**config.mk**
```make
export PLATFORM = ihp-sg13g2
export DESIGN_NAME = matrix_keypad_scanner_flat
export DESIGN_NICKNAME = d
export VERILOG_FILES = /design/src/rtl/matrix_keypad_scanner_if.sv /design/src/rtl/matrix_keypad_scanner.sv /design/src/flat_wrapper.sv
export SDC_FILE = /design/constraint.sdc
export NUM_CORES = 1
export LEC_CHECK = 0
export CORE_MARGIN = 20
export CORE_UTILIZATION = 31
export CTS_CLUSTER_DIAMETER = 100
export DETAILED_ROUTE_END_ITERATION = 8
export DONT_BUFFER_PORTS = 1
export GPL_TIMING_DRIVEN = 0
export HOLD_SLACK_MARGIN = 0.1
export PLACE_DENSITY = 0.45
export SLEW_MARGIN = 40
export SYNTH_ARGS = -nofsm -noshare
export SYNTH_HDL_FRONTEND = slang
export SYNTH_SLANG_ARGS = --single-unit
```
**constraint.sdc**
```tcl
create_clock -name clk -period 3.8 [get_ports clk]
set_input_delay 0.19 -clock clk [delete_from_list [all_inputs] [get_ports clk]]
set_output_delay 0.19 -clock clk [all_outputs]
set_load 0.01 [all_outputs]
```
**src/rtl/matrix_keypad_scanner_if.sv**
```systemverilog
// Keypad matrix lines and decoded key events shared between the scanner and its consumers.
interface matrix_keypad_scanner_if;
   logic [3:0] col;
   logic [3:0] row;
   logic [3:0] key_code;
   logic       key_valid;
   logic       key_held;
   logic       key_release;

   modport master (
      input  col,
      output row, key_code, key_valid, key_held, key_release
   );

   modport slave (
      output col,
      input  row, key_code, key_valid, key_held, key_release
   );
endinterface

```
**src/rtl/matrix_keypad_scanner.sv**
```systemverilog
// 4x4 active-low keypad scanner: row strobing, whole-frame debounce and press/release events.
module matrix_keypad_scanner #(
   parameter int unsigned F_CLK         = 50000000,
   parameter int unsigned F_SCAN        = 1000,
   parameter int unsigned STABLE_FRAMES = 3
) (
   input  logic                           clk,
   input  logic                           rst_n,
   matrix_keypad_scanner_if.master        kp
);
   localparam int unsigned       T         = F_CLK / F_SCAN;
   localparam int unsigned       CNT_W     = (T > 1) ? $clog2(T) : 1;
   localparam logic [CNT_W-1:0]  TICK_LAST = CNT_W'(T - 1);
   localparam logic [3:0]        STABLE_N  = 4'(STABLE_FRAMES);

   typedef enum logic [1:0] {CLS_NONE, CLS_SINGLE, CLS_MULTI} cls_kind_e;
   typedef struct packed {
      cls_kind_e  kind;
      logic [3:0] key;
   } cls_t;
   typedef enum logic {ST_IDLE, ST_PRESSED} state_e;

   logic [CNT_W-1:0] cnt_q;
   logic [1:0]       row_idx_q, row_idx_d;
   logic [3:0]       row_q;
   logic [3:0]       col_s1_q, col_s2_q;
   logic [15:0]      snap_q;
   logic             frame_done_q;
   cls_t             prev_cls_q, frame_cls, stable_cls_q;
   logic [3:0]       stable_cnt_q, stable_cnt_d;
   logic             stable_q, stable_d;
   state_e           state_q;
   logic [3:0]       key_code_q;
   logic             key_valid_q, key_held_q, key_release_q;
   logic             tick;
   logic [4:0]       ones;
   logic [3:0]       single_key;

   assign tick      = (cnt_q == TICK_LAST);
   assign row_idx_d = row_idx_q + 2'd1;
   assign ones      = 5'($countones(snap_q));

   always_comb begin
      single_key = 4'd0;
      for (int i = 0; i < 16; i++) begin
         if (snap_q[i]) single_key = 4'(i);
      end
      frame_cls.kind = CLS_NONE;
      frame_cls.key  = 4'd0;
      if (ones == 5'd1) begin
         frame_cls.kind = CLS_SINGLE;
         frame_cls.key  = single_key;
      end else if (ones > 5'd1) begin
         frame_cls.kind = CLS_MULTI;
      end
   end

   // A class is announced only on the frame where its run length first hits the threshold.
   always_comb begin
      stable_cnt_d = 4'd1;
      stable_d     = (STABLE_N == 4'd1);
      if (frame_cls == prev_cls_q) begin
         stable_cnt_d = (stable_cnt_q >= STABLE_N) ? STABLE_N : stable_cnt_q + 4'd1;
         stable_d     = (stable_cnt_q < STABLE_N) && (stable_cnt_q + 4'd1 == STABLE_N);
      end
   end

   // Scan: tick counter, row strobe, column synchronizer, frame snapshot
   always_ff @(posedge clk or negedge rst_n) begin
      if (!rst_n) begin
         cnt_q        <= '0;
         row_idx_q    <= 2'd0;
         row_q        <= 4'b1110;
         col_s1_q     <= 4'b1111;
         col_s2_q     <= 4'b1111;
         snap_q       <= 16'd0;
         frame_done_q <= 1'b0;
      end else begin
         col_s1_q     <= kp.col;
         col_s2_q     <= col_s1_q;
         frame_done_q <= tick && (row_idx_q == 2'd3);
         if (tick) begin
            cnt_q                       <= '0;
            snap_q[{row_idx_q, 2'b00} +: 4] <= ~col_s2_q;
            row_idx_q                   <= row_idx_d;
            row_q                       <= ~(4'b0001 << row_idx_d);
         end else begin
            cnt_q <= cnt_q + CNT_W'(1);
         end
      end
   end

   // Debounce: one clock after the frame completes
   always_ff @(posedge clk or negedge rst_n) begin
      if (!rst_n) begin
         prev_cls_q.kind   <= CLS_NONE;
         prev_cls_q.key    <= 4'd0;
         stable_cls_q.kind <= CLS_NONE;
         stable_cls_q.key  <= 4'd0;
         stable_cnt_q      <= 4'd0;
         stable_q          <= 1'b0;
      end else begin
         stable_q <= 1'b0;
         if (frame_done_q) begin
            prev_cls_q   <= frame_cls;
            stable_cnt_q <= stable_cnt_d;
            stable_q     <= stable_d;
            stable_cls_q <= frame_cls;
         end
      end
   end

   // Key FSM: acts on the stable pulse, two clocks after the row-3 sample
   always_ff @(posedge clk or negedge rst_n) begin
      if (!rst_n) begin
         state_q       <= ST_IDLE;
         key_code_q    <= 4'd0;
         key_valid_q   <= 1'b0;
         key_held_q    <= 1'b0;
         key_release_q <= 1'b0;
      end else begin
         key_valid_q   <= 1'b0;
         key_release_q <= 1'b0;
         if (stable_q) begin
            case (state_q)
               ST_IDLE: begin
                  if (stable_cls_q.kind == CLS_SINGLE) begin
                     state_q     <= ST_PRESSED;
                     key_code_q  <= stable_cls_q.key;
                     key_held_q  <= 1'b1;
                     key_valid_q <= 1'b1;
                  end
               end
               ST_PRESSED: begin
                  if (stable_cls_q.kind == CLS_NONE) begin
                     state_q       <= ST_IDLE;
                     key_held_q    <= 1'b0;
                     key_release_q <= 1'b1;
                  end
               end
               default: state_q <= ST_IDLE;
            endcase
         end
      end
   end

   assign kp.row         = row_q;
   assign kp.key_code    = key_code_q;
   assign kp.key_valid   = key_valid_q;
   assign kp.key_held    = key_held_q;
   assign kp.key_release = key_release_q;
endmodule

```
**src/flat_wrapper.sv**
```systemverilog
// flat-port wrapper written by rule: the top's interface ports become plain ports
module matrix_keypad_scanner_flat 
#(
   parameter int unsigned F_CLK         = 50000000,
   parameter int unsigned F_SCAN        = 1000,
   parameter int unsigned STABLE_FRAMES = 3
)
  (clk, rst_n, kp_col, kp_row, kp_key_code, kp_key_valid, kp_key_held, kp_key_release);
  matrix_keypad_scanner_if kp_i ();
  input  logic clk;
  input  logic rst_n;
  input wire logic [$bits(kp_i.col)-1:0] kp_col;
  output wire logic [$bits(kp_i.row)-1:0] kp_row;
  output wire logic [$bits(kp_i.key_code)-1:0] kp_key_code;
  output wire logic [$bits(kp_i.key_valid)-1:0] kp_key_valid;
  output wire logic [$bits(kp_i.key_held)-1:0] kp_key_held;
  output wire logic [$bits(kp_i.key_release)-1:0] kp_key_release;
  assign kp_i.col = kp_col;
  assign kp_row = kp_i.row;
  assign kp_key_code = kp_i.key_code;
  assign kp_key_valid = kp_i.key_valid;
  assign kp_key_held = kp_i.key_held;
  assign kp_key_release = kp_i.key_release;
  matrix_keypad_scanner #(.F_CLK(F_CLK), .F_SCAN(F_SCAN), .STABLE_FRAMES(STABLE_FRAMES)) u_core (.clk(clk), .rst_n(rst_n), .kp(kp_i));
endmodule
```
**ihp-sg13g2_excerpts/config.mk**
```make
# From ihp-sg13g2/config.mk (excerpt)
# The design's config.mk overrides what is set with ?=.
export DONT_USE_CELLS += \
sg13g2_lgcp_1 \
sg13g2_sighold \
sg13g2_slgcp_1 \
sg13g2_dfrbp_2
export IO_PLACER_V ?= Metal2
export IO_PLACER_H ?= Metal3
export MIN_ROUTING_LAYER    ?= Metal2
export MAX_ROUTING_LAYER    ?= Metal5
```
**ihp-sg13g2_excerpts/tech.lef**
```lef
# From ihp-sg13g2/lef/sg13g2_tech.lef (excerpt)
LAYER Metal2
  TYPE ROUTING ;
  DIRECTION VERTICAL ;
  PITCH 0.48 ;
  WIDTH 0.20 ;
END Metal2
LAYER Metal3
  TYPE ROUTING ;
  DIRECTION HORIZONTAL ;
  PITCH 0.42 ;
  WIDTH 0.20 ;
END Metal3
LAYER Metal4
  TYPE ROUTING ;
  DIRECTION VERTICAL ;
  PITCH 0.48 ;
  WIDTH 0.20 ;
END Metal4
LAYER Metal5
  TYPE ROUTING ;
  DIRECTION HORIZONTAL ;
  PITCH 0.42 ;
  WIDTH 0.20 ;
END Metal5
# From ihp-sg13g2/lef/sg13g2_stdcell.lef (excerpt)
SITE CoreSite
  CLASS CORE ;
  SIZE 0.48 BY 3.78 ;
END CoreSite
```
**ihp-sg13g2_excerpts/setRC.tcl**
```tcl
# From ihp-sg13g2/setRC.tcl (excerpt)
# Resistance in kohm and capacitance in pF, per um of wire. Final timing uses extracted values instead.
set_layer_rc -layer Metal2 -resistance 2.53519E-03 -capacitance 1.69121E-04
set_layer_rc -layer Metal3 -resistance 1.54329E-03 -capacitance 1.82832E-04
set_layer_rc -layer Metal4 -resistance 6.31424E-04 -capacitance 1.66454E-04
set_layer_rc -layer Metal5 -resistance 6.84051E-04 -capacitance 8.57431E-05
set_wire_rc -signal -resistance 2.07259E-03 -capacitance 1.73072E-04
set_wire_rc -clock -resistance 2.48603E-03 -capacitance 1.44812E-04
```
**ihp-sg13g2_excerpts/cells.lib**
```liberty
/* An excerpt, not the whole library; the values are those that the flow read. Cells: for some kinds
   of gate, the type with the most total area after synthesis of the first run. It also covers part
   of the worst setup path after layout of the first run. Some of that path's arcs have their delay
   table, in full. Where several tables fit an arc's edges, the slowest sets its delay; tables that
   set no delay on this path are left out. The other tables are samples, cut to their first index
   points. Everything else is left out. */
/* ihp-sg13g2/lib/sg13g2_stdcell_typ_1p20V_25C.lib */
library (sg13g2_stdcell_typ_1p20V_25C) {
  delay_model : table_lookup;
  capacitive_load_unit (1,pf);
  leakage_power_unit : "1pW";
  time_unit : "1ns";
  voltage_unit : "1V";
  nom_temperature : 25;
  nom_voltage : 1.2;
  operating_conditions (sg13g2_stdcell_typ_1p20V_25C) {
    process : 1;
    temperature : 25;
    voltage : 1.2;
  }
  power_lut_template (POWER_7x7ds1) {
    variable_1 : input_transition_time;
    variable_2 : total_output_net_capacitance;
  }
  lu_table_template (TIMING_DELAY_7x7ds1) {
    variable_1 : input_net_transition;
    variable_2 : total_output_net_capacitance;
  }
  power_lut_template (passive_POWER_7x1ds1) {
    variable_1 : input_transition_time;
  }
  cell (sg13g2_dfrbpq_1) {
    area : 48.9888;
    cell_leakage_power : 510.516;
    pin (Q) {
      direction : "output";
      function : "IQ";
    }
    pin (CLK) {
      direction : "input";
      capacitance : 0.00276968;
      internal_power () {
        rise_power (passive_POWER_7x1ds1) {
          index_1 ("0.0186, 0.0966, 0.174");
          values ( \
            "0.0110468, 0.0106605, 0.0106869" \
          );
        }
      }
    }
    pin (D) {
      direction : "input";
      capacitance : 0.00141962;
    }
    pin (RESET_B) {
      direction : "input";
      capacitance : 0.00508666;
    }
    ff (IQ,IQN) {
      clear : "RESET_B'";
      clocked_on : "CLK";
      next_state : "D";
    }
  }
  cell (sg13g2_mux2_1) {
    area : 18.144;
    cell_leakage_power : 246.339;
    pin (X) {
      direction : "output";
      function : "(!S*A0)+(S*A1)";
    }
    pin (A0) {
      direction : "input";
      capacitance : 0.00278055;
    }
    pin (A1) {
      direction : "input";
      capacitance : 0.00288461;
    }
    pin (S) {
      direction : "input";
      capacitance : 0.00505031;
    }
  }
  cell (sg13g2_nand2_1) {
    area : 7.2576;
    cell_leakage_power : 81.2456;
    pin (Y) {
      direction : "output";
      function : "!(A*B)";
      timing () {
        related_pin : "B";
        timing_sense : negative_unate;
        timing_type : combinational;
        cell_fall (TIMING_DELAY_7x7ds1) {
          index_1 ("0.0186, 0.0966, 0.174, 0.3294, 0.6408, 1.263, 2.5074");
          index_2 ("0.001, 0.0234, 0.039, 0.0648, 0.108, 0.18, 0.3");
          values ( \
            "0.0350609, 0.128175, 0.191859, 0.297118, 0.473446, 0.766725, 1.25585", \
            "0.0596944, 0.16506, 0.229528, 0.335047, 0.5114, 0.805367, 1.2942", \
            "0.0739712, 0.196359, 0.264002, 0.370969, 0.547623, 0.84148, 1.33094", \
            "0.0923331, 0.247586, 0.323694, 0.43819, 0.618674, 0.913244, 1.40263", \
            "0.116725, 0.327295, 0.421046, 0.55329, 0.750662, 1.05624, 1.54838", \
            "0.151386, 0.445147, 0.56843, 0.735453, 0.970356, 1.31214, 1.83084", \
            "0.202186, 0.606791, 0.781096, 1.00635, 1.30755, 1.72415, 2.31785" \
          );
        }
      }
    }
    pin (A) {
      direction : "input";
      capacitance : 0.00288593;
    }
    pin (B) {
      direction : "input";
      capacitance : 0.00297812;
    }
  }
  cell (sg13g2_o21ai_1) {
    area : 9.072;
    cell_leakage_power : 126.64;
    pin (Y) {
      direction : "output";
      function : "!((A1+A2)*B1)";
      timing () {
        related_pin : "B1";
        timing_sense : negative_unate;
        timing_type : combinational;
        when : "(!A1 * A2)";
        cell_rise (TIMING_DELAY_7x7ds1) {
          index_1 ("0.0186, 0.0966, 0.174, 0.3294, 0.6408, 1.263, 2.5074");
          index_2 ("0.001, 0.0234, 0.039, 0.0648, 0.108, 0.18, 0.3");
          values ( \
            "0.0262113, 0.103863, 0.156151, 0.242507, 0.386914, 0.627693, 1.0289", \
            "0.049992, 0.147256, 0.200681, 0.287231, 0.43188, 0.672791, 1.0747", \
            "0.0625123, 0.18345, 0.241251, 0.329751, 0.474512, 0.715363, 1.11694", \
            "0.0802571, 0.241576, 0.311932, 0.411152, 0.56194, 0.803997, 1.20556", \
            "0.103777, 0.328262, 0.421662, 0.547293, 0.722422, 0.979961, 1.38616", \
            "0.13537, 0.446501, 0.576663, 0.744918, 0.972709, 1.28196, 1.72688", \
            "0.176977, 0.604649, 0.788552, 1.02673, 1.33513, 1.7471, 2.29607" \
          );
        }
      }
    }
    pin (A1) {
      direction : "input";
      capacitance : 0.00337155;
    }
    pin (A2) {
      direction : "input";
      capacitance : 0.0033406;
    }
    pin (B1) {
      direction : "input";
      capacitance : 0.00320963;
    }
  }
  cell (sg13g2_xnor2_1) {
    area : 14.5152;
    cell_leakage_power : 194.767;
    pin (Y) {
      direction : "output";
      function : "!(A^B)";
      timing () {
        related_pin : "B";
        timing_sense : positive_unate;
        timing_type : combinational;
        when : "A";
        cell_rise (TIMING_DELAY_7x7ds1) {
          index_1 ("0.0186, 0.0966, 0.174, 0.3294, 0.6408, 1.263, 2.5074");
          index_2 ("0.001, 0.0234, 0.039, 0.0648, 0.108, 0.18, 0.3");
          values ( \
            "0.0680719, 0.134896, 0.177704, 0.248856, 0.36832, 0.567506, 0.899342", \
            "0.100331, 0.168662, 0.211868, 0.283028, 0.402285, 0.601294, 0.933372", \
            "0.121679, 0.190904, 0.234317, 0.305513, 0.424818, 0.623668, 0.955764", \
            "0.151833, 0.223555, 0.266759, 0.337825, 0.457747, 0.656362, 0.988317", \
            "0.193827, 0.272249, 0.315637, 0.386263, 0.505466, 0.704191, 1.03646", \
            "0.248798, 0.339586, 0.384086, 0.45566, 0.573466, 0.77121, 1.1025", \
            "0.320612, 0.432492, 0.480335, 0.552726, 0.672576, 0.87284, 1.20327" \
          );
        }
      }
      timing () {
        related_pin : "B";
        timing_sense : non_unate;
        timing_type : combinational;
        cell_rise (TIMING_DELAY_7x7ds1) {
          index_1 ("0.0186, 0.0966, 0.174, 0.3294, 0.6408, 1.263, 2.5074");
          index_2 ("0.001, 0.0234, 0.039, 0.0648, 0.108, 0.18, 0.3");
          values ( \
            "0.04714, 0.18021, 0.270233, 0.418857, 0.667403, 1.08137, 1.77114", \
            "0.0754391, 0.216223, 0.306536, 0.455278, 0.70431, 1.11826, 1.80917", \
            "0.0931871, 0.250497, 0.341779, 0.490536, 0.739384, 1.15429, 1.84316", \
            "0.117208, 0.310498, 0.410206, 0.56315, 0.812356, 1.22616, 1.91621", \
            "0.149833, 0.402467, 0.524303, 0.697577, 0.959387, 1.37655, 2.06584", \
            "0.191337, 0.52849, 0.685582, 0.903255, 1.20989, 1.66133, 2.36013", \
            "0.243792, 0.692733, 0.905899, 1.19166, 1.58563, 2.13011, 2.91259" \
          );
        }
      }
      internal_power () {
        related_pin : "B";
        rise_power (POWER_7x7ds1) {
          index_1 ("0.0186, 0.0966, 0.174");
          index_2 ("0.001, 0.0234, 0.039");
          values ( \
            "0.00795466, 0.0079216, 0.00774113", \
            "0.00761747, 0.00777512, 0.00773681", \
            "0.00762305, 0.00778906, 0.00773407" \
          );
        }
      }
    }
    pin (A) {
      direction : "input";
      capacitance : 0.00562179;
    }
    pin (B) {
      direction : "input";
      capacitance : 0.00508831;
    }
  }
}
```
; ---- Cells and area after synthesis of the first run, for the excerpt's cell types
[synth_cells_by_type]
columns = cell_type, count, area_um2
row1 = dfrbpq_1, 64, 3135.3
row2 = xnor2_1, 23, 333.8
row3 = o21ai_1, 35, 317.5
row4 = mux2_1, 16, 290.3
row5 = nand2_1, 30, 217.7
row6 = types not in the excerpt (23), 178, 1627.4
row7 = all cells, 346, 5922.1

; ---- Worst setup path after layout of the first run, arc by arc
; With extracted wires. A load is pins plus wire; the timer also models wire resistance, so a delay can differ from the table's value at that load.
[layout_launch]
path_kind = register -> register
launch_clock_arrival_ns = 0.3239
[layout_arcs]
columns = cell_type, pins, edges, input_wire_delay_ns, input_slew_ns, fanout, load_cap_pF, arc_delay_ns
row1 = dfrbpq_1, CLK -> Q, rise -> rise, 0.0000, 0.0318, 1, 0.0097, 0.1881
row2 = buf_8, A -> X, rise -> rise, 0.0001, 0.0491, 3, 0.0133, 0.0754
row3 = buf_1, A -> X, rise -> rise, 0.0000, 0.0215, 8, 0.0381, 0.1574
row4 = xnor2_1, A -> Y, rise -> rise, 0.0006, 0.1606, 2, 0.0098, 0.1534
row5 = xnor2_1, B -> Y, rise -> rise, 0.0001, 0.1175, 1, 0.0060, 0.1213
row6 = xnor2_1, B -> Y, rise -> rise, 0.0000, 0.0910, 4, 0.0211, 0.1989
row7 = xnor2_1, B -> Y, rise -> rise, 0.0003, 0.2115, 4, 0.0188, 0.2309
row8 = a21oi_1, B1 -> Y, rise -> fall, 0.0002, 0.2034, 1, 0.0082, 0.0927
row9 = nor3_2, A -> Y, fall -> rise, 0.0001, 0.0745, 3, 0.0128, 0.1408
row10 = nand2_1, B -> Y, rise -> fall, 0.0002, 0.1242, 3, 0.0125, 0.1220
row11 = o21ai_1, B1 -> Y, fall -> rise, 0.0001, 0.0905, 1, 0.0047, 0.0641
row12 = o21ai_1, B1 -> Y, rise -> fall, 0.0000, 0.0844, 3, 0.0180, 0.1316
row13 = o21ai_1, A2 -> Y, fall -> rise, 0.0003, 0.1280, 1, 0.0037, 0.1164
row14 = nor2b_1, B_N -> Y, rise -> rise, 0.0000, 0.0873, 1, 0.0037, 0.1172
[layout_capture]
arrival_time_ns = 2.2363
t_required_ns = 3.9975
slack_ns = 1.7612

==> impl_results.rst, run 1 <==
.. list-table::
   :header-rows: 1

   * - Metric
     - Value
   * - Net count after synthesis
     - 352
   * - Endpoint type of the worst setup path
     - flip-flop
   * - Maximum clock frequency
     - 0.490 GHz
   * - Final max-slew violation count
     - 0
   * - Logic depth of the worst register-to-register path
     - 13
   * - First-pass GRT wire length
     - 14700 um
   * - Most repeated library cell on the critical path
     - sg13g2_xnor2_1
   * - Number of primary I/O pins
     - 17
   * - Worst-case register-to-register setup slack
     - 1.76 ns
   * - All-Layer GR Usage
     - 0.0404
   * - Leakage
     - 763 nW
   * - Area enclosed by the die boundary
     - 0.0318 sq mm
   * - Effective utilization at floorplan
     - 0.325
   * - Total power after layout
     - 1.42 mW
   * - Final worst path period need
     - 2.04 ns
   * - Via count
     - 2379
   * - Failing checks
     - fanout limit
   * - Placement row count
     - 35
   * - Cell type contributing the most total cell area after synthesis
     - sg13g2_dfrbpq_1
   * - Sum of negative setup slack
     - 0 ns
   * - GPL Wtd Cong
     - 0.476
   * - Kind of cell adding the most delay to the critical path
     - XOR/XNOR gates
   * - Core occupancy in the finished layout
     - 0.360
   * - Overflow left after global routing
     - 0
   * - Post-DR wirelength/cell
     - 23.8 um
   * - Final setup viols
     - 0
   * - Distinct cell type count of the synthesized netlist
     - 28
   * - Min-Delay Startpoint
     - u_core.col_s1_q[1]
   * - Cell chosen for the clock root
     - sg13g2_buf_4
   * - Final clock period utilization by the worst path
     - 0.537
   * - Biggest fanout along the worst timing path
     - 8
   * - Pin count of the biggest net entering global routing
     - 65
   * - Total Wirelength
     - 9280 um
   * - Synth top area share
     - 0.529
   * - Syn Area/Cell
     - 17.1 sq um
   * - Gates resized, CTS repair
     - 0
   * - Data required time at the worst endpoint
     - 4.00 ns
   * - Cell with the largest stage delay on the worst path
     - sg13g2_xnor2_1
   * - H-tree level count
     - 4
   * - Slew at the pin closest to its max-slew limit
     - 0.482 ns
   * - Cell-by-cell trace of the critical path
     - buf_8 -> buf_1 -> xnor2_1 -> xnor2_1 -> xnor2_1 -> xnor2_1 -> a21oi_1 -> nor3_2 -> nand2_1 -> o21ai_1 -> o21ai_1 -> o21ai_1 -> nor2b_1
   * - Crit start category
     - flip-flop
   * - Fin Clk Skew
     - 0.00494 ns
   * - Net count, final
     - 398
   * - Count of buffer and inverter cells on the critical path
     - 2
   * - Origin of the worst setup path
     - u_core.snap_q[10]
   * - Worst setup path class
     - reg2reg
   * - Ys flop type
     - sg13g2_dfrbpq_1
   * - Number of buffer cells added on primary ports
     - 0
   * - Ratio of routed vias to standard cells
     - 6.10
   * - Largest cells by area after synthesis
     - sg13g2_dfrbpq_1 53%, sg13g2_xnor2_1 5.6%, sg13g2_o21ai_1 5.4%
   * - Post-detailed-route DRC marker count
     - 0
   * - Cell count after synthesis
     - 346
   * - Class of the worst hold path
     - reg2reg
   * - Setup repair after global routing missed its margin
     - false
   * - Antenna violations before repair
     - 0
   * - Die boundary height
     - 178 um
   * - End of the critical path
     - u_core.stable_cnt_q[1]
   * - Warnings from Yosys
     - 1
   * - Clock latency on the worst-skew pair
     - 0.32 ns
   * - Cell area after technology mapping
     - 0.00592 sq mm
   * - Inserted Diodes
     - 0
   * - Number of tap cells added at floorplan
     - 0
   * - TritonCTS Buffers
     - 17
   * - Max-capacitance violation count
     - 0
   * - Number of synthesized register bits
     - 64
   * - Max_slew headroom
     - 0.808
   * - Total number of cells along the worst setup path
     - 13
   * - Area overhead of the layout relative to synthesis
     - 10.7%
   * - Via count of the first global-routing pass
     - 2435
   * - Reg clk slew, reported paths
     - 0.03 ns
   * - Power density over the cells
     - 217 mW/mm^2
   * - Result of the run
     - finished with violations
   * - TritonCTS clock tree
     - done
   * - CTS Buffer Depth
     - 2
   * - Count of nets left with antenna violations after detail routing
     - 0
   * - Iteration-0 DRC count of the detailed router
     - 106
   * - Die Wd
     - 178 um
   * - Hpwl dp
     - 6430 um
   * - Pins over their fanout limit
     - 1
   * - Router iterations before antenna repair
     - 4
   * - Max incr delay on CP
     - 0.23 ns
   * - Fraction of the yosys area taken by sequential cells
     - 0.529
   * - Arrival time at the worst endpoint
     - 2.24 ns
   * - Min Hold Slack
     - 0.193 ns
   * - Core Region
     - 0.0182 sq mm
   * - Endpoint of the worst register-to-register path
     - u_core.stable_cnt_q[1]
   * - Share of cells above drive strength 1
     - 0.0590
   * - FF-to-FF Start
     - u_core.snap_q[10]
   * - Clock sink total
     - 64
   * - Maximum ir drop on the vdd rail
     - 1.41 mV
   * - Number of failing hold endpoints at the final stage
     - 0
## metrics by stage
stage	cells	area, sq um	setup WS (ns)
2_1_floorplan	346	5920	2.13
3_5_place_dp	357	6000	1.75
3_3_place_gp	346	5920	1.90
4_1_cts	379	6480	1.72
6_report	390	6560	1.76
5_1_grt	390	6560	1.55
## per-layer routing
metal	wire, um	up-vias	track usage
Metal4	67	0	0
Metal1	-	1294	-
Metal3	4350	24	0.0685
Metal2	4860	1061	0.0962
Metal5	0	-	0
## flip-flops by register name (all words and copies together) (netlist names)
| register | count |
|---|---|
| u_core.prev_cls_q | 6 |
| u_core.kp.row | 4 |
| u_core.kp.key_release | 1 |
| u_core.col_s1_q | 4 |
| u_core.kp.key_held | 1 |
| u_core.cnt_q | 16 |
| u_core.snap_q | 16 |
| u_core.state_q | 1 |
| u_core.stable_q | 1 |
| u_core.row_idx_q | 2 |
| u_core.col_s2_q | 4 |
| u_core.kp.key_valid | 1 |
| u_core.frame_done_q | 1 |
| u_core.stable_cnt_q | 2 |
| u_core.kp.key_code | 4 |
## cell usage in the layout, fill, tap and decap left out
cell | synthesis | layout
sg13g2_a21o_1 | 4 | 4
sg13g2_a21oi_1 | 13 | 13
sg13g2_a221oi_1 | 3 | 3
sg13g2_a22oi_1 | 2 | 2
sg13g2_and2_1 | 7 | 7
sg13g2_and3_1 | 1 | 1
sg13g2_buf_1 | 10 | 32
sg13g2_buf_2 | 1 | 1
sg13g2_buf_4 | 0 | 1
sg13g2_buf_8 | 2 | 18
sg13g2_dfrbpq_1 | 64 | 64
sg13g2_dlygate4sd3_1 | 0 | 5
sg13g2_inv_1 | 32 | 32
sg13g2_mux2_1 | 16 | 16
sg13g2_nand2_1 | 30 | 30
sg13g2_nand2b_1 | 4 | 4
sg13g2_nand2b_2 | 1 | 1
sg13g2_nand3_1 | 11 | 11
sg13g2_nand3b_1 | 2 | 2
sg13g2_nand4_1 | 7 | 7
sg13g2_nor2_1 | 29 | 29
sg13g2_nor2b_1 | 6 | 6
sg13g2_nor3_1 | 14 | 14
sg13g2_nor3_2 | 2 | 2
sg13g2_nor4_1 | 6 | 6
sg13g2_o21ai_1 | 35 | 35
sg13g2_or2_1 | 6 | 6
sg13g2_or4_1 | 2 | 2
sg13g2_xnor2_1 | 23 | 23
sg13g2_xor2_1 | 13 | 13
## worst register-to-register path: stages (launching register included)
cell	delay [ns]
sg13g2_dfrbpq_1	0.19
sg13g2_buf_8	0.08
sg13g2_buf_1	0.16
sg13g2_xnor2_1	0.15
sg13g2_xnor2_1	0.12
sg13g2_xnor2_1	0.20
sg13g2_xnor2_1	0.23
sg13g2_a21oi_1	0.09
sg13g2_nor3_2	0.14
sg13g2_nand2_1	0.12
sg13g2_o21ai_1	0.06
sg13g2_o21ai_1	0.13
sg13g2_o21ai_1	0.12
sg13g2_nor2b_1	0.12
## cell families (layout without fill, tap and decap cells)
family                 Yosys count  after routing  synth area share
multiplexers                    16             16            0.0490
buffers and inverters           45             89            0.0512
AND/OR/NAND/NOR                128            128             0.189
XOR/XNOR                        36             36            0.0882
flip-flops                      64             64             0.529
AO/OA/AOI/OAI                   57             57            0.0931
## cell type report
class	count	area (sq um)
fillers	1156	11700
flip-flops and latches	64	3140
multi-input cells	237	2480
clock buffers	17	392
repair buffers	27	241
inverters	32	174
plain buffers	13	129
## worst min path at each step
stage	depth (start not counted)	to	slack (ns)
2_1_floorplan	0	u_core.col_s2_q[0]	0.18
3_3_place_gp	0	u_core.col_s2_q[1]	0.19
3_5_place_dp	0	u_core.col_s2_q[1]	0.18
4_1_cts	0	u_core.col_s2_q[1]	0.19
5_1_grt	0	u_core.col_s2_q[1]	0.20
6_report	0	u_core.col_s2_q[1]	0.19
## Yosys cell counts (2+ instances only)
cell / n
sg13g2_a221oi_1: 3
sg13g2_buf_1: 10
sg13g2_or4_1: 2
sg13g2_nor4_1: 6
sg13g2_and2_1: 7
sg13g2_a21o_1: 4
sg13g2_nor2b_1: 6
sg13g2_nand4_1: 7
sg13g2_or2_1: 6
sg13g2_a22oi_1: 2
sg13g2_nor3_2: 2
sg13g2_nand2b_1: 4
sg13g2_dfrbpq_1: 64
sg13g2_xnor2_1: 23
sg13g2_nand3b_1: 2
sg13g2_nand3_1: 11
sg13g2_a21oi_1: 13
sg13g2_nand2_1: 30
sg13g2_nor3_1: 14
sg13g2_o21ai_1: 35
sg13g2_inv_1: 32
sg13g2_mux2_1: 16
sg13g2_nor2_1: 29
sg13g2_xor2_1: 13
sg13g2_buf_8: 2
## where the power goes
part / switching (mW) / total [mW] / internal, mW
sequential: 0.00175 / 0.910 / 0.908
clock: 0.180 / 0.497 / 0.316
combinational: 0.0101 / 0.0148 / 0.00462
total: 0.192 / 1.42 / 1.23
## what timing repair did
item	CTS	global route
endpoints found under the setup margin	0	0
hold buffers	5	0
hold endpoints to repair	68	0
setup buffers	0	0
No activity file was read; power rests on OpenSTA's default activity.
==> inputs of run 2 (changes only) <==
--- a/config.mk
+++ b/config.mk
@@ -5,6 +5,7 @@
 export SDC_FILE = /design/constraint.sdc
 export NUM_CORES = 1
 export LEC_CHECK = 0
+export ABC_AREA = 1
 export CORE_MARGIN = 20
 export CORE_UTILIZATION = 31
 export CTS_CLUSTER_DIAMETER = 100
==> constraint.sdc (replaced) <==
create_clock -name clk -period 2 [get_ports clk]
set_input_delay 0.1 -clock clk [delete_from_list [all_inputs] [get_ports clk]]
set_output_delay 0.1 -clock clk [all_outputs]
set_load 0.01 [all_outputs]
==> run 2 against run 1 <==
The flow finishes with violations (fanout limit, setup timing). Synthesized area increased by 5.0%. Largest power group is now the clock network. Combinational power increased by 110%. Global-route usage increased by 0.11 points. Power increased by 150%. Clock skew increased by 0.0029 ns. Critical endpoint is now u_core.stable_q. Setup slack got worse by 2.0 ns. Sequential power increased by 90%. Die area increased by 3.9%. Routed wire length increased by 6.1%. Highest routed layer unchanged.
==> impl_results.rst, run 2 <==
.. list-table::
   :header-rows: 1

   * - Metric
     - Value
   * - Result of the run
     - finished with violations (unchanged)
   * - Failing checks
     - fanout limit, setup timing (was fanout limit)
   * - Post-synth top cells
     - 69 x sg13g2_nand2_1, 67 x sg13g2_inv_1, 64 x sg13g2_dfrbpq_1, 34 x sg13g2_o21ai_1, 32 x sg13g2_nor2_1 (was 64 x sg13g2_dfrbpq_1, 35 x sg13g2_o21ai_1, 32 x sg13g2_inv_1, 30 x sg13g2_nand2_1, 29 x sg13g2_nor2_1)
   * - Power density over the cells
     - 467 mW/mm^2 (was 217 mW/mm^2)
   * - Clock sink total
     - 64 (unchanged)
   * - Maximum ir drop on the vdd rail
     - 4.99 mV (was 1.41 mV)
   * - Ratio of routed vias to standard cells
     - 5.44 (was 6.10)
   * - Die Wd
     - 182 um (was 178 um)
   * - Minimum setup slack in the final design
     - -0.250 ns (was 1.76 ns)
   * - Core Region
     - 0.0192 sq mm (was 0.0182 sq mm)
   * - Area overhead of the layout relative to synthesis
     - 21.0% (was 10.7%)
   * - Reg clk slew, reported paths
     - 0.03 ns (about the same)
   * - H-tree level count
     - 4 (unchanged)
   * - Final max-slew violation count
     - 0 (unchanged)
   * - Max_slew headroom
     - 0.908 (was 0.808)
   * - Leading cell type in the layout, fill and taps excluded
     - sg13g2_inv_1 (was sg13g2_dfrbpq_1)
   * - Endpoint type of the worst setup path
     - flip-flop (unchanged)
   * - Max incr delay on CP
     - 0.20 ns (was 0.23 ns)
   * - Number of standard cells in the layout, taps in and fillers out
     - 493 (was 390)
   * - Largest cells by area after synthesis
     - sg13g2_dfrbpq_1 50%, sg13g2_nand2_1 8.1%, sg13g2_xnor2_1 6.3% (was sg13g2_dfrbpq_1 53%, sg13g2_xnor2_1 5.6%, sg13g2_o21ai_1 5.4%)
   * - Warnings from Yosys
     - 1 (unchanged)
   * - Fin Clk Skew
     - 0.00782 ns (was 0.00494 ns)
   * - Hpwl dp
     - 6890 um (was 6430 um)
   * - Final worst path period need
     - 2.25 ns (was 2.04 ns)
   * - Overflow left after global routing
     - 0 (unchanged)
   * - Origin of the worst setup path
     - u_core.snap_q[14] (was u_core.snap_q[10])
   * - Most frequent cells in the layout
     - 67 x sg13g2_inv_1, 63 x sg13g2_nand2_1, 57 x sg13g2_dfrbpq_1, 53 x sg13g2_buf_1, 34 x sg13g2_o21ai_1 (was 64 x sg13g2_dfrbpq_1, 35 x sg13g2_o21ai_1, 32 x sg13g2_inv_1, 32 x sg13g2_buf_1, 30 x sg13g2_nand2_1)
   * - Die boundary height
     - 182 um (was 178 um)
   * - Highest layer used for signal routing
     - Metal4 (unchanged)
   * - Synth top area share
     - 0.504 (was 0.529)
   * - Min-Delay Startpoint
     - u_core.col_s1_q[3] (was u_core.col_s1_q[1])
   * - Antenna violations before repair
     - 0 (unchanged)
   * - Share of cells above drive strength 1
     - 0.176 (was 0.0590)
   * - Number of primary I/O pins
     - 17 (unchanged)
   * - Number of failing hold endpoints at the final stage
     - 0 (unchanged)
   * - Total power after layout
     - 3.52 mW (was 1.42 mW)
   * - Biggest fanout along the worst timing path
     - 5 (was 8)
   * - Maximum clock frequency
     - 0.444 GHz (was 0.490 GHz)
   * - Number of buffer cells added on primary ports
     - 0 (unchanged)
   * - Post-detailed-route DRC marker count
     - 0 (unchanged)
   * - Router iterations before antenna repair
     - 4 (unchanged)
   * - Cell-by-cell trace of the critical path
     - xnor2_1 -> inv_1 -> nand2_2 -> nand2_1 -> nand2_2 -> nand3_1 -> a21oi_2 -> inv_1 -> nand2_2 -> nand3_1 -> nand3_1 -> a21oi_2 -> nor2_2 -> nor2_1 -> nor2_2 -> nand2_2 -> nor2b_2 -> buf_2 -> nand3_1 -> nand2_1 -> nand2_1 -> nor2b_2 -> nand2_2 -> nor3_2 (was buf_8 -> buf_1 -> xnor2_1 -> xnor2_1 -> xnor2_1 -> xnor2_1 -> a21oi_1 -> nor3_2 -> nand2_1 -> o21ai_1 -> o21ai_1 -> o21ai_1 -> nor2b_1)
   * - Cell type contributing the most total cell area after synthesis
     - sg13g2_dfrbpq_1 (unchanged)
   * - Via count
     - 2684 (was 2379)
   * - TritonCTS clock tree
     - done (unchanged)
   * - Biggest registers after layout
     - u_core.cnt_q: 16 flops, u_core.snap_q: 16 flops, u_core.prev_cls_q: 6 flops (unchanged)
   * - Number of synthesized register bits
     - 64 (unchanged)
   * - First-pass GRT wire length
     - 16100 um (was 14700 um)
   * - Total instance count after detailed placement
     - 422 (was 357)
   * - Syn Area/Cell
     - 15.0 sq um (was 17.1 sq um)
   * - Arrival time at the worst endpoint
     - 2.42 ns (was 2.24 ns)
   * - Post-DR wirelength/cell
     - 20.0 um (was 23.8 um)
   * - Min Hold Slack
     - 0.192 ns (was 0.193 ns)
   * - Cell chosen for the clock root
     - sg13g2_buf_8 (was sg13g2_buf_4)
   * - Data required time at the worst endpoint
     - 2.17 ns (was 4.00 ns)
   * - Pin count of the biggest net entering global routing
     - 65 (unchanged)
   * - Leakage
     - 770 nW (was 763 nW)
   * - Core occupancy in the finished layout
     - 0.392 (was 0.360)
   * - Iteration-0 DRC count of the detailed router
     - 93 (was 106)
   * - Crit start category
     - flip-flop (unchanged)
   * - Final setup viols
     - 4 (was 0)
   * - Cell area after technology mapping
     - 0.00622 sq mm (was 0.00592 sq mm)
   * - Placement row count
     - 36 (was 35)
   * - Net count, final
     - 487 (was 398)
   * - Total Wirelength
     - 9850 um (was 9280 um)
   * - Final clock period utilization by the worst path
     - 1.13 (was 0.537)
   * - Max-capacitance violation count
     - 0 (unchanged)
   * - Pins over their fanout limit
     - 1 (unchanged)
   * - Count of buffer and inverter cells on the critical path
     - 3 (was 2)
   * - Via count of the first global-routing pass
     - 2758 (was 2435)
   * - Sum of negative setup slack
     - -0.744 ns (was 0 ns)
   * - Most repeated library cell on the critical path
     - sg13g2_nand2_2 (was sg13g2_xnor2_1)
   * - Net count after synthesis
     - 422 (was 352)
   * - Ys flop type
     - sg13g2_dfrbpq_1 (unchanged)
   * - Effective utilization at floorplan
     - 0.324 (was 0.325)
   * - Wire length on Metal4
     - 19 um (was 67 um)
   * - Total length of routed Metal3 wires
     - 4440 um (was 4350 um)
   * - Cell with the largest stage delay on the worst path
     - sg13g2_dfrbpq_2 (was sg13g2_xnor2_1)
   * - Most used standard cell by instance count after synthesis
     - sg13g2_nand2_1 (was sg13g2_dfrbpq_1)
   * - Kind of cell adding the most delay to the critical path
     - simple AND/OR/NAND/NOR gates (was XOR/XNOR gates)
   * - Clock latency on the worst-skew pair
     - 0.29 ns (was 0.32 ns)
   * - All-Layer GR Usage
     - 0.0415 (was 0.0404)
   * - Fraction of the yosys area taken by sequential cells
     - 0.504 (was 0.529)
   * - Area enclosed by the die boundary
     - 0.0330 sq mm (was 0.0318 sq mm)
   * - Setup repair after global routing missed its margin
     - true (was false)
   * - CTS Buffer Depth
     - 2 (unchanged)
   * - TritonCTS Buffers
     - 17 (unchanged)
   * - Cell count after synthesis
     - 416 (was 346)
   * - GPL Wtd Cong
     - 0.481 (was 0.476)
   * - Class of the worst hold path
     - reg2reg (unchanged)
   * - Inserted Diodes
     - 0 (unchanged)
   * - Worst setup path class
     - reg2reg (unchanged)
   * - Count of nets left with antenna violations after detail routing
     - 0 (unchanged)
   * - FF-to-FF Start
     - u_core.snap_q[14] (was u_core.snap_q[10])
   * - Slew at the pin closest to its max-slew limit
     - 0.231 ns (was 0.482 ns)
   * - Metal2 wire length
     - 5390 um (was 4860 um)
   * - Number of tap cells added at floorplan
     - 0 (unchanged)
   * - Distinct cell type count of the synthesized netlist
     - 25 (was 28)
## run 2: cells by family after synthesis
kind of cell,count (synthesis),share of synthesized area
compound gates,62,0.0971
xor+xnor,31,0.0723
buf+inv,71,0.0645
flops,64,0.504
simple gates,188,0.262
## run 2: repair_timing
item / 4_1_cts / 5_1_grt
endpoints found under the setup margin: 8 / 11
hold endpoints to repair: 68 / 0
resized for setup: 7 / 13
hold buffers: 5 / 0
pin swaps: 13 / 22
gates cloned: 0 / 0
setup buffers: 19 / 10
## run 2: stage by stage
stage	cell area [sq um]	worst slack (ns)
final	7520	-0.250
after global routing	7520	-0.530
after CTS	7370	-0.250
after detailed placement	6270	-0.337
after global placement	6220	-0.285
after floorplan	6220	0.00566
## run 2: where the power goes
part	switching, mW	internal [mW]	total [mW]
clock	0.484	1.27	1.76
sequential	0.000743	1.73	1.73
combinational	0.0217	0.00917	0.0310
## run 2: worst paths after layout
kind                                                to  slack [ns]  cells after the start
worst max-delay path                   u_core.stable_q       -0.25                     24
worst min-delay path                u_core.col_s2_q[3]        0.19                      0
worst max register to register         u_core.stable_q       -0.25                     24
worst min register to register      u_core.col_s2_q[3]        0.19                      0
max in group asynchronous           u_core.col_s2_q[1]        1.01                      4
min in group asynchronous       u_core.stable_cnt_q[0]        0.43                      2
## run 2: worst register-to-register path: stages, from the launching register on
cell and delay (ns):
sg13g2_dfrbpq_2 0.20, sg13g2_xnor2_1 0.16, sg13g2_inv_1 0.07, sg13g2_nand2_2 0.04
sg13g2_nand2_1 0.06, sg13g2_nand2_2 0.04, sg13g2_nand3_1 0.11, sg13g2_a21oi_2 0.10
sg13g2_inv_1 0.05, sg13g2_nand2_2 0.05, sg13g2_nand3_1 0.14, sg13g2_nand3_1 0.11
sg13g2_a21oi_2 0.13, sg13g2_nor2_2 0.10, sg13g2_nor2_1 0.06, sg13g2_nor2_2 0.07
sg13g2_nand2_2 0.05, sg13g2_nor2b_2 0.09, sg13g2_buf_2 0.11, sg13g2_nand3_1 0.07
sg13g2_nand2_1 0.07, sg13g2_nand2_1 0.06, sg13g2_nor2b_2 0.06, sg13g2_nand2_2 0.06
sg13g2_nor3_2 0.06
## run 2: area by class of cell
class | count | area (sq um)
fill | 1226 | 11700
sequential | 64 | 3150
multi-input combinational | 281 | 2740
inverter | 70 | 386
buffer | 1 | 14.5
clock buffer | 31 | 851
timing repair buffer | 46 | 383
## run 2: routing by layer
metal / GRT usage / vias up
Metal1: - / 1507
Metal2: 0.103 / 1169
Metal3: 0.0669 / 8
Metal4: 0 / 0
Metal5: 0 / -
==> inputs of run 3 (changes only) <==
--- a/config.mk
+++ b/config.mk
@@ -13,7 +13,7 @@
 export DONT_BUFFER_PORTS = 1
 export GPL_TIMING_DRIVEN = 0
 export HOLD_SLACK_MARGIN = 0.1
-export PLACE_DENSITY = 0.45
+export PLACE_DENSITY = 0.43
 export SLEW_MARGIN = 40
 export SYNTH_ARGS = -nofsm -noshare
 export SYNTH_HDL_FRONTEND = slang
==> run 3 against run 2 <==
The flow still finishes with violations (fanout limit, setup timing). Final cell count increased by 0.61%. Clock power about the same. Clock-buffer cell count unchanged. Global-route usage about the same. Fmax decreased by 0.60%. Sequential cell count unchanged. Register-to-register slack about the same. Die area unchanged. Via count decreased by 0.15%. Critical path depth decreased by 2. Setup slack got worse by 0.013 ns. Largest cell class unchanged. Highest routed layer unchanged.
==> impl_results.rst, run 3 (synthesis gave the netlist of run 2 again) <==
.. list-table::
   :header-rows: 1

   * - Metric
     - Value
   * - Pin count of the biggest net entering global routing
     - 65 (unchanged)
   * - Cell with the largest stage delay on the worst path
     - sg13g2_dfrbpq_2 (unchanged)
   * - Worst setup path class
     - reg2reg (unchanged)
   * - Arrival time at the worst endpoint
     - 2.43 ns (was 2.42 ns)
   * - Number of failing hold endpoints at the final stage
     - 0 (unchanged)
   * - Core Region
     - 0.0192 sq mm (unchanged)
   * - Final worst path period need
     - 2.26 ns (was 2.25 ns)
   * - Cell chosen for the clock root
     - sg13g2_buf_8 (unchanged)
   * - Setup repair after global routing missed its margin
     - true (unchanged)
   * - Leakage
     - 766 nW (was 770 nW)
   * - Area enclosed by the die boundary
     - 0.0330 sq mm (unchanged)
   * - Slew at the pin closest to its max-slew limit
     - 0.237 ns (was 0.231 ns)
   * - Hpwl dp
     - 6800 um (was 6890 um)
   * - Clock latency on the worst-skew pair
     - 0.29 ns (about the same)
   * - Logic depth of the worst register-to-register path
     - 22 (was 24)
   * - Crit start category
     - flip-flop (unchanged)
   * - Endpoint of the worst register-to-register path
     - u_core.stable_q (unchanged)
   * - Total power after layout
     - 3.52 mW (about the same)
   * - Power density over the cells
     - 463 mW/mm^2 (was 467 mW/mm^2)
   * - Final setup viols
     - 4 (unchanged)
   * - CTS Buffer Depth
     - 2 (unchanged)
   * - Leading cell type in the layout, fill and taps excluded
     - sg13g2_inv_1 (unchanged)
   * - Worst-case register-to-register setup slack
     - -0.26 ns (was -0.25 ns)
   * - Biggest registers after layout
     - u_core.cnt_q: 16 flops, u_core.snap_q: 16 flops, u_core.prev_cls_q: 6 flops (unchanged)
   * - Fin Clk Skew
     - 0.0133 ns (was 0.00782 ns)
   * - Maximum ir drop on the vdd rail
     - 8.67 mV (was 4.99 mV)
   * - Total number of cells along the worst setup path
     - 22 (was 24)
   * - Endpoint type of the worst setup path
     - flip-flop (unchanged)
   * - Pins over their fanout limit
     - 1 (unchanged)
   * - Ratio of routed vias to standard cells
     - 5.40 (was 5.44)
   * - Antenna violations before repair
     - 0 (unchanged)
   * - FF-to-FF Start
     - u_core.snap_q[12] (was u_core.snap_q[14])
   * - Most repeated library cell on the critical path
     - sg13g2_nand2_2 (unchanged)
   * - Origin of the worst setup path
     - u_core.snap_q[12] (was u_core.snap_q[14])
   * - Number of primary I/O pins
     - 17 (unchanged)
   * - TritonCTS clock tree
     - done (unchanged)
   * - Biggest fanout along the worst timing path
     - 4 (was 5)
   * - Post-DR wirelength/cell
     - 20.7 um (was 20.0 um)
   * - Final max-slew violation count
     - 0 (unchanged)
   * - Effective utilization at floorplan
     - 0.324 (unchanged)
   * - Clock sink total
     - 64 (unchanged)
   * - Overflow left after global routing
     - 0 (unchanged)
   * - Die Wd
     - 182 um (unchanged)
   * - Max-capacitance violation count
     - 0 (unchanged)
   * - TritonCTS Buffers
     - 17 (unchanged)
   * - Failing checks
     - fanout limit, setup timing (unchanged)
   * - Data required time at the worst endpoint
     - 2.17 ns (about the same)
   * - Max_slew headroom
     - 0.905 (was 0.908)
   * - Most frequent cells in the layout
     - 63 x sg13g2_inv_1, 61 x sg13g2_nand2_1, 55 x sg13g2_dfrbpq_1, 53 x sg13g2_buf_1 (was 67 x sg13g2_inv_1, 63 x sg13g2_nand2_1, 57 x sg13g2_dfrbpq_1, 53 x sg13g2_buf_1, 34 x sg13g2_o21ai_1)
   * - Minimum setup slack in the final design
     - -0.264 ns (was -0.250 ns)
   * - Count of buffer and inverter cells on the critical path
     - 2 (was 3)
   * - Area overhead of the layout relative to synthesis
     - 22.1% (was 21.0%)
   * - Net count, final
     - 490 (was 487)
   * - Max incr delay on CP
     - 0.22 ns (was 0.20 ns)
   * - Share of cells above drive strength 1
     - 0.202 (was 0.176)
   * - Router iterations before antenna repair
     - 4 (unchanged)
   * - Final clock period utilization by the worst path
     - 1.13 (about the same)
   * - Placement row count
     - 36 (unchanged)
   * - Die boundary height
     - 182 um (unchanged)
   * - Number of tap cells added at floorplan
     - 0 (unchanged)
   * - Count of nets left with antenna violations after detail routing
     - 0 (unchanged)
   * - Number of buffer cells added on primary ports
     - 0 (unchanged)
   * - Total Wirelength
     - 10300 um (was 9850 um)
   * - Iteration-0 DRC count of the detailed router
     - 78 (was 93)
   * - Cell-by-cell trace of the critical path
     - nand2_2 -> xnor2_1 -> xnor2_1 -> nand2_2 -> a21oi_2 -> nor2_2 -> xnor2_1 -> buf_2 -> xnor2_1 -> nand2_1 -> nand2_2 -> nor2_2 -> nor2_2 -> nor2_2 -> nand2_2 -> nor2b_2 -> nand2b_1 -> xnor2_1 -> nand2_2 -> inv_2 -> nand2_2 -> nor3_2 (was xnor2_1 -> inv_1 -> nand2_2 -> nand2_1 -> nand2_2 -> nand3_1 -> a21oi_2 -> inv_1 -> nand2_2 -> nand3_1 -> nand3_1 -> a21oi_2 -> nor2_2 -> nor2_1 -> nor2_2 -> nand2_2 -> nor2b_2 -> buf_2 -> nand3_1 -> nand2_1 -> nand2_1 -> nor2b_2 -> nand2_2 -> nor3_2)
   * - First-pass GRT wire length
     - 16000 um (was 16100 um)
   * - Sum of negative setup slack
     - -0.846 ns (was -0.744 ns)
   * - GPL Wtd Cong
     - 0.477 (was 0.481)
   * - Class of the worst hold path
     - reg2reg (unchanged)
   * - Via count of the first global-routing pass
     - 2746 (was 2758)
   * - Maximum clock frequency
     - 0.442 GHz (was 0.444 GHz)
   * - Post-detailed-route DRC marker count
     - 0 (unchanged)
   * - H-tree level count
     - 4 (unchanged)
   * - Reg clk slew, reported paths
     - 0.03 ns (about the same)
   * - All-Layer GR Usage
     - 0.0420 (was 0.0415)
   * - Result of the run
     - finished with violations (unchanged)
   * - Kind of cell adding the most delay to the critical path
     - simple AND/OR/NAND/NOR gates (unchanged)
   * - End of the critical path
     - u_core.stable_q (unchanged)
   * - Via count
     - 2680 (was 2684)
   * - Inserted Diodes
     - 0 (unchanged)
-- run 3: repair_timing --
action                     4_1_cts  5_1_grt
hold endpoints to repair        68        0
resized for setup               13       18
setup buffers                   16       12
pin swaps                       27       29
setup endpoints to repair        8       11
hold buffers                     5        0
cloned                           0        0
-- run 3: metal layers --
layer,share of wire,routed length (um),global-route usage,up-vias
Metal5,0,0,0,-
Metal4,0.0087,89,0,0
Metal3,0.43,4390,0.0700,16
Metal2,0.56,5790,0.101,1146
Metal1,-,-,-,1518
-- run 3: worst register-to-register path: stages (launching register included) --
cell             delay [ns]
sg13g2_dfrbpq_2        0.22
sg13g2_nand2_2         0.08
sg13g2_xnor2_1         0.15
sg13g2_xnor2_1         0.17
sg13g2_nand2_2         0.10
sg13g2_a21oi_2         0.10
sg13g2_nor2_2          0.05
sg13g2_xnor2_1         0.11
sg13g2_buf_2           0.10
sg13g2_xnor2_1         0.09
sg13g2_nand2_1         0.05
sg13g2_nand2_2         0.10
sg13g2_nor2_2          0.11
sg13g2_nor2_2          0.06
sg13g2_nor2_2          0.06
sg13g2_nand2_2         0.06
sg13g2_nor2b_2         0.09
sg13g2_nand2b_1        0.11
sg13g2_xnor2_1         0.11
sg13g2_nand2_2         0.07
sg13g2_inv_2           0.03
sg13g2_nand2_2         0.07
sg13g2_nor3_2          0.07
-- run 3: where the power goes --
part           internal (mW)  switching [mW]
Clock                   1.27           0.484
Combinational        0.00887          0.0227
Sequential              1.73        0.000767
Total                   3.01           0.507
-- run 3: layout make-up --
cell class / instances / area (sq um)
clock buffers: 31 / 851
multi-input cells: 281 / 2750
repair buffers: 49 / 430
fillers: 1233 / 11600
inverters: 70 / 394
flip-flops and latches: 64 / 3150
plain buffers: 1 / 14.5
-- run 3: through the flow --
stage / std cells / setup slack (ns) / cell area [sq um] / utilization / hold WS (ns)
global placement: 416 / -0.247 / 6220 / 0.324 / 0.152
finish: 496 / -0.264 / 7590 / 0.395 / 0.192
global route: 496 / -0.458 / 7590 / 0.395 / 0.190
detailed placement: 422 / -0.321 / 6270 / 0.326 / 0.152
floorplan: 416 / 0.00566 / 6220 / - / 0.151
CTS: 474 / -0.233 / 7370 / 0.384 / 0.193
-- run 3: worst min-delay path by stage --
stage	slack (ns)	depth (start not counted)	to	from
3_5_place_dp	0.15	1	u_core.col_s1_q[1]	kp_col[1]
6_report	0.19	0	u_core.col_s2_q[0]	u_core.col_s1_q[0]
2_1_floorplan	0.15	1	u_core.col_s1_q[0]	kp_col[0]
5_1_grt	0.19	2	u_core.col_s1_q[1]	kp_col[1]
3_3_place_gp	0.15	1	u_core.col_s1_q[1]	kp_col[1]
4_1_cts	0.19	0	u_core.col_s2_q[0]	u_core.col_s1_q[0]
